[config.mk]
export PLATFORM = asap7
export DESIGN_NAME = countdown_4b
export DESIGN_NICKNAME = d
export VERILOG_FILES = /design/src/rtl/countdown_4b.sv
export SDC_FILE = /design/constraint.sdc
export NUM_CORES = 1
export LEC_CHECK = 0
export BUFFER_PORTS_ARGS = -buffer_cell BUFx2_ASAP7_75t_R
export CORE_MARGIN = 1
export CORE_UTILIZATION = 48
export CORNER = BC
export DETAILED_ROUTE_END_ITERATION = 16
export PLACE_DENSITY = 0.79
export SYNTH_ARGS = -nofsm -noshare
export SYNTH_HDL_FRONTEND = slang
export SYNTH_SLANG_ARGS = --single-unit
[constraint.sdc]
# times in ps, capacitances in fF
create_clock -name clk -period 150 [get_ports clk]
set_input_delay 7.5 -clock clk [delete_from_list [all_inputs] [get_ports clk]]
set_output_delay 7.5 -clock clk [all_outputs]
set_load 0.5 [all_outputs]
[src/rtl/countdown_4b.sv]
// countdown_4b: loadable down-counter with pause, one-shot / auto-reload
// operation and a registered one-cycle terminal-count pulse.
module countdown_4b #(
  parameter int WIDTH = 4
) (
  input  logic             clk,
  input  logic             reset,
  input  logic             enable,
  input  logic             load,
  input  logic [WIDTH-1:0] load_value,
  input  logic             auto_reload,
  output logic [WIDTH-1:0] count,
  output logic             tc,
  output logic             busy,
  output logic             done,
  output logic             paused
);

  typedef enum logic [1:0] {
    IDLE  = 2'd0,
    RUN   = 2'd1,
    PAUSE = 2'd2,
    DONE  = 2'd3
  } state_t;

  state_t           state;
  logic [WIDTH-1:0] reload;

  // State, count, reload register and tc pulse; priority is reset, load, enable.
  always_ff @(posedge clk) begin
    if (reset) begin
      state  <= IDLE;
      count  <= '0;
      reload <= '0;
      tc     <= 1'b0;
    end else begin
      tc <= 1'b0;
      if (load) begin
        count  <= load_value;
        reload <= load_value;
        state  <= (load_value != '0) ? RUN : IDLE;
      end else begin
        unique case (state)
          RUN, PAUSE: begin
            if (enable) begin
              if (count > WIDTH'(1)) begin
                count <= count - WIDTH'(1);
                state <= RUN;
              end else if (count == WIDTH'(1)) begin
                tc <= 1'b1;
                if (auto_reload) begin
                  count <= reload;
                  state <= RUN;
                end else begin
                  count <= '0;
                  state <= DONE;
                end
              end else begin
                // count of 0 while running cannot arise from load; park safely
                count <= '0;
                state <= IDLE;
              end
            end else begin
              state <= PAUSE;
            end
          end
          IDLE, DONE: begin
            state <= state;
          end
          default: begin
            state <= IDLE;
          end
        endcase
      end
    end
  end

  // Status flags decoded from the registered state only.
  always_comb begin
    busy   = (state == RUN) || (state == PAUSE);
    done   = (state == DONE);
    paused = (state == PAUSE);
  end

endmodule

==> reports/results.ini, run 1 <==
[run_status]
run_status = complete, no violations

[routing]
route.detailed.drc = 0
wl_per_cell_um = 1.52
routed_wl_um = 214
via_per_inst = 6.16
via_count = 869
ant_nets = 0
drtIter0Drc = 17
first_pass_iters = 2

[timing]
rsz0062_at_grt = false
fin_ws_ps = 4.27
drv_slew = 0
hold_ws_ps = 2.79
finalCritPeriodShare_pct = 97.2
hold_violations = 0
fmax_mhz = 6860
min_period_ps = 146
slew_headroom_pct = 83.1
worst_slew_pin_slew_ps = 54.0
clock_skew_ps = 1.76
setup_viol = 0

[final_layout]
area_delta_synth_final_pct = 29.7
antenna_cells = 0
nNetsFinal = 119
final_layout_size_suffix_gt1_share_pct = 47.7
n_fill_cell = 96
final_util_pct = 67.6

[clock_network]
htree_levels = 1
cts_buffer_depth = 2
cts_sinks = 11
cts_tree = built
root_buffer = BUFx2
cts_buffers = 3
clk_pin_slew_worst_paths_ps = 17
clk_latency_ps = 30

[critical_path]
crit_cells = 4
critPathTopFamily = flip-flops
cp.arrival_ps = 165
crit_fanout = 8
critPathLaunchType = flip-flop
required_ps = 170
cp-end-kind = flip-flop
slowest_stage = DFFHQNx1
worst_r2r_path_depth = 4
criticalPathCategory = flip-flop to flip-flop
cp_cell_sequence = INVx1, OR5x1, AND4x1, AOI211x1
rrSetupSlack_ps = 4
slowest_delay_ps = 60
worst-path-buf-inv = 1

[floorplanning]
start_util_pct = 52.1
core_area_um2 = 19.6
fp.dieArea_um2 = 43.7
io_pins = 17
fp.dieW_um = 6.61
die_height_um = 6.61
num_rows = 16

[synthesis]
synth_top_area_share_pct = 31.4
ys_warn_count = 1
synth.top_cells.by_area = DFFHQNx1 31%, NAND2x1 6.0%, AOI211x1 5.1%, INVx1 4.3%, OA31x2 4.3%
yosysSeqAreaShare_pct = 31.4
syn-num-nets = 91
yosys.area.top_type = DFFHQNx1
synth.avg_cell_area_um2 = 0.124
ys_types = 27
synth_top_flop_cell = DFFHQNx1
synthArstFlopShare_pct = 0
synth_most_common_cell = DFFHQNx1
synth_common_cells = 11 x DFFHQNx1, 10 x INVx1, 7 x NAND2x1
syn_area_um2 = 10.2
yosys_register_bits = 11
syn_inst = 82

[power_and_ir_drop]
p_total_uw = 300
powerDensity_nw_per_um2 = 22600
irDropWorstVdd_mv = 6.72
p_leak_uw = 0.00775

[place]
port_buffers = 16
place_ws_ps = 2.07
dp_hpwl_um = 157
gp_congestion = 0.499

[grt]
grt_pass1_wl_um = 345
grt.total_usage_pct = 6.33
grt_overflow = 0
grt_max_degree = 13
first_global_vias = 791

[min_path]
hold_depth = 4
hold_class = input pin to flip-flop

[run]
cap_violations = 0

[cell type report]
| class | instances | area (µm²) | area share [%] |
|---|---|---|---|
| clock buffers | 4 | 0.292 | 2.20 |
| multi-input cells | 55 | 6.09 | 46.0 |
| repair buffers | 29 | 2.25 | 17.0 |
| inverters | 10 | 0.437 | 3.30 |
| well taps | 32 | 0.933 | 7.05 |
| flip-flops and latches | 11 | 3.24 | 24.4 |
[routing by layer]
layer | track usage (%) | wire, µm | vias up
M3 | 12.1 | 101 | 64
M6 | 0 | 0 | 0
M4 | 2.65 | 23 | 14
M5 | 2.61 | 9 | 0
M7 | 0 | 0 | -
M1 | - | - | 342
M2 | 13.6 | 79 | 449
[state kept, by name, summed over array words and instances (netlist names)]
signal	count
count	4
tc	1
state	2
reload	4
[through the flow]
stage	setup TNS [ps]	instances	cell area [µm²]
after global routing	0	141	13.2
after global placement	0	131	12.5
after CTS	0	139	13.0
after detailed placement	0	131	12.5
after floorplan	-7.37	82	10.2
final	0	141	13.2
[cell families (layout without fill, tap and decap cells)]
| group | count (synthesis) | count (layout) | synth area share, % |
|---|---|---|---|
| simple gates | 30 | 30 | 28.6 |
| compound gates | 24 | 24 | 29.6 |
| buf+inv | 16 | 43 | 8.86 |
| flops | 11 | 11 | 31.4 |
| xor+xnor | 1 | 1 | 1.57 |
[worst reg2reg max path, stage by stage, from the launching register on]
cell and delay [ps]:
DFFHQNx1 60, INVx1 18, OR5x1 31, AND4x1 16
AOI211x1 11
[power breakdown]
group | switching, µW | internal [µW]
registers | 9.46 | 120
clock network | 41.3 | 35.4
logic | 44.3 | 49.5
[path summary, 6_finish.rpt]
| path | from | end |
|---|---|---|
| max | count[3]$_SDFFE_PP0P_ | count[0]$_SDFFE_PP0P_ |
| min | load_value[1] | reload[1]$_SDFFE_PP0P_ |
| max reg2reg | count[3]$_SDFFE_PP0P_ | count[0]$_SDFFE_PP0P_ |
| min reg2reg | reload[1]$_SDFFE_PP0P_ | reload[1]$_SDFFE_PP0P_ |
[layout by cell type, fill, tap and decap left out, drive strengths merged]
cell type  Yosys  final
OA31           2      2
AO32           1      1
NAND3          1      1
BUF            6     33
AO21           5      5
NAND2          7      7
AND4           1      1
OR5            2      2
OR4            2      2
OA211          3      3
OAI21          2      2
XOR2           1      1
AND5           1      1
INV           10     10
AND3           2      2
AOI21          3      3
OR2            1      1
NOR2           4      4
OAI22          1      1
AND2           3      3
OA21           4      4
DFFHQN        11     11
AOI211         3      3
OR3            6      6
[what timing repair did]
| action | in CTS | in global routing |
|---|---|---|
| setup buffers | 0 | 2 |
| resized for setup | 0 | 1 |
| hold endpoints to repair | 7 | 0 |
| hold buffers | 4 | 0 |
| setup endpoints to repair | 0 | 2 |
(Power assumes the default switching activity.)
==> run 2: changes to the inputs <==
--- a/config.mk
+++ b/config.mk
@@ -11,6 +11,7 @@
 export CORNER = BC
 export DETAILED_ROUTE_END_ITERATION = 16
 export PLACE_DENSITY = 0.79
+export SETUP_SLACK_MARGIN = 15.0
 export SYNTH_ARGS = -nofsm -noshare
 export SYNTH_HDL_FRONTEND = slang
 export SYNTH_SLANG_ARGS = --single-unit
==> run 2 against run 1 <==
Net effect: core utilization rose by 3.2 points; via count rose by 1.6%; global-route usage barely moved; critical path type unchanged; clock power fell by 4.3%; combinational power rose by 11%.
==> reports/results.ini, run 2 (same netlist as run 1, synthesis figures left out) <==
[critical_path]
cp.arrival_ps = 166  ; was 165 ps
criticalPathCategory = flip-flop to flip-flop  ; unchanged
required_ps = 172  ; was 170 ps
critPathLaunchType = flip-flop  ; unchanged
cp-end-kind = flip-flop  ; unchanged
r2r_start = state[1]$_SDFFE_PP0P_  ; was count[3]$_SDFFE_PP0P_
crit_fanout = 5  ; was 8
rrSetupSlack_ps = 6  ; was 4 ps
cp-endpoint = count[2]$_SDFFE_PP0P_  ; was count[0]$_SDFFE_PP0P_
reg2reg_to = count[2]$_SDFFE_PP0P_  ; was count[0]$_SDFFE_PP0P_
crit_start = state[1]$_SDFFE_PP0P_  ; was count[3]$_SDFFE_PP0P_
worst_r2r_path_depth = 4  ; unchanged

[power_and_ir_drop]
irDropWorstVdd_mv = 5.73  ; was 6.72 mV
p_leak_uw = 0.00861  ; was 0.00775 µW
powerDensity_nw_per_um2 = 22100  ; was 22600 nW/µm²

[final_layout]
area_delta_synth_final_pct = 35.9  ; was 29.7%
layout_common_cells = 24 x BUFx2, 10 x BUFx3, 9 x INVx1  ; was 24 x BUFx2, 10 x INVx1, 9 x DFFHQNx1, 9 x BUFx3, 7 x NAND2x1
final_layout_size_suffix_gt1_share_pct = 52.2  ; was 47.7%
nNetsFinal = 123  ; was 119
final_common_cell = BUFx2  ; unchanged
final_util_pct = 70.8  ; was 67.6%
antenna_cells = 0  ; unchanged
fin_cells = 145  ; was 141
reg_top3 = count x4, reload x4, state x2  ; unchanged

[timing]
fin_ws_ps = 6.21  ; was 4.27 ps
hold_violations = 0  ; unchanged
hold_ws_ps = 3.10  ; was 2.79 ps
slew_headroom_pct = 83.7  ; was 83.1%
finalCritPeriodShare_pct = 95.9  ; was 97.2%
rsz0062_at_grt = true  ; was false
min_period_ps = 144  ; was 146 ps
fmax_mhz = 6950  ; was 6860 MHz
clock_skew_ps = 1.53  ; was 1.76 ps
drv_slew = 0  ; unchanged
setup_viol = 0  ; unchanged
worst_slew_pin_slew_ps = 52.3  ; was 54.0 ps

[clock_network]
root_buffer = BUFx2  ; unchanged
cts_tree = built  ; unchanged
clk_latency_ps = 30  ; about the same
cts_sinks = 11  ; unchanged
cts_buffer_depth = 2  ; unchanged
clk_pin_slew_worst_paths_ps = 16  ; was 17 ps
htree_levels = 1  ; unchanged
cts_buffers = 3  ; unchanged

[floorplanning]
fp.dieArea_um2 = 43.7  ; unchanged
fp.dieW_um = 6.61  ; unchanged
core_area_um2 = 19.6  ; unchanged
start_util_pct = 52.1  ; unchanged
io_pins = 17  ; unchanged
die_height_um = 6.61  ; unchanged
num_rows = 16  ; unchanged

[routing]
routed_wl_um = 218  ; was 214 µm
via_per_inst = 6.09  ; was 6.16
via_count = 883  ; was 869
drtIter0Drc = 3  ; was 17
first_pass_iters = 2  ; unchanged
m2Wirelength_um = 82  ; was 79 µm
dr_wl_m3_um = 104  ; was 101 µm
route.detailed.drc = 0  ; unchanged
wl_per_cell_um = 1.50  ; was 1.52 µm
ant_nets = 0  ; unchanged
wl_m4_um = 20  ; was 23 µm
highest_layer = M5  ; unchanged

[grt]
grt_overflow = 0  ; unchanged
grt_max_degree = 10  ; was 13
grt_pass1_wl_um = 336  ; was 345 µm
grt.total_usage_pct = 6.30  ; was 6.33%
first_global_vias = 834  ; was 791

[min_path]
hold_class = input pin to flip-flop  ; unchanged

[place]
port_buffers = 16  ; unchanged
place_ws_ps = 1.74  ; was 2.07 ps
gp_congestion = 0.495  ; was 0.499
placed_cells = 129  ; was 131
dp_hpwl_um = 154  ; was 157 µm

[run]
cap_violations = 0  ; unchanged

[run_status]
run_status = complete, no violations  ; unchanged

[run 2: cell count changes in the layout (fill, tap and decap cells not counted), sizes merged]
| cell | change |
|---|---|
| BUF | +4 |
[run 2: power by group]
part	internal [µW]	total [µW]	switching [µW]
combinational	57.1	104	46.9
clock	35.4	73.4	38.0
sequential	121	129	8.79
total	213	307	93.7
[run 2: routing by layer]
layer	vias to the layer above	global-route usage, %
M1	350	-
M2	464	13.3
M3	54	12.1
M4	15	2.06
M5	0	3.41
M6	0	0
M7	-	0
[run 2: metrics by stage]
step / power (µW) / setup TNS, ps / instance area, µm²
after global routing: 316 / 0 / 13.9
after floorplan: 198 / -7.21 / 10.2
after detailed placement: 217 / 0 / 12.3
after global placement: 216 / 0 / 12.3
final: 307 / 0 / 13.9
after CTS: 296 / 0 / 13.2
[run 2: worst min path at each step]
stage                     slack, ps     startpoint  cells past startpoint                      to
after floorplan                  10  load_value[1]                      2  reload[1]$_SDFFE_PP0P_
after global placement           24  load_value[1]                      3  reload[1]$_SDFFE_PP0P_
after detailed placement         25  load_value[1]                      3  reload[1]$_SDFFE_PP0P_
after CTS                         2  load_value[1]                      4  reload[1]$_SDFFE_PP0P_
after global routing              2  load_value[1]                      4  reload[1]$_SDFFE_PP0P_
final                             3  load_value[1]                      4  reload[1]$_SDFFE_PP0P_
[run 2: cell type report]
class	instances	area [µm²]
Inverter	10	0.452
Fill cell	116	5.73
Tap cell	32	0.933
Timing Repair Buffer	33	2.77
Multi-Input combinational cell	55	6.15
Clock buffer	4	0.292
Sequential cell	11	3.27
[run 2: worst max-delay path: stages, from the launching register on]
cell and delay [ps]:
DFFHQNx2 44, XOR2x2 28, AO21x2 24, OR3x4 34, OAI21x1 6
[run 2: what timing repair did]
action	CTS	global route
hold buffers	5	0
setup buffers	2	5
pin swaps	2	5
gates resized for setup	2	6
endpoints found under the hold margin	6	0
endpoints found under the setup margin	6	10
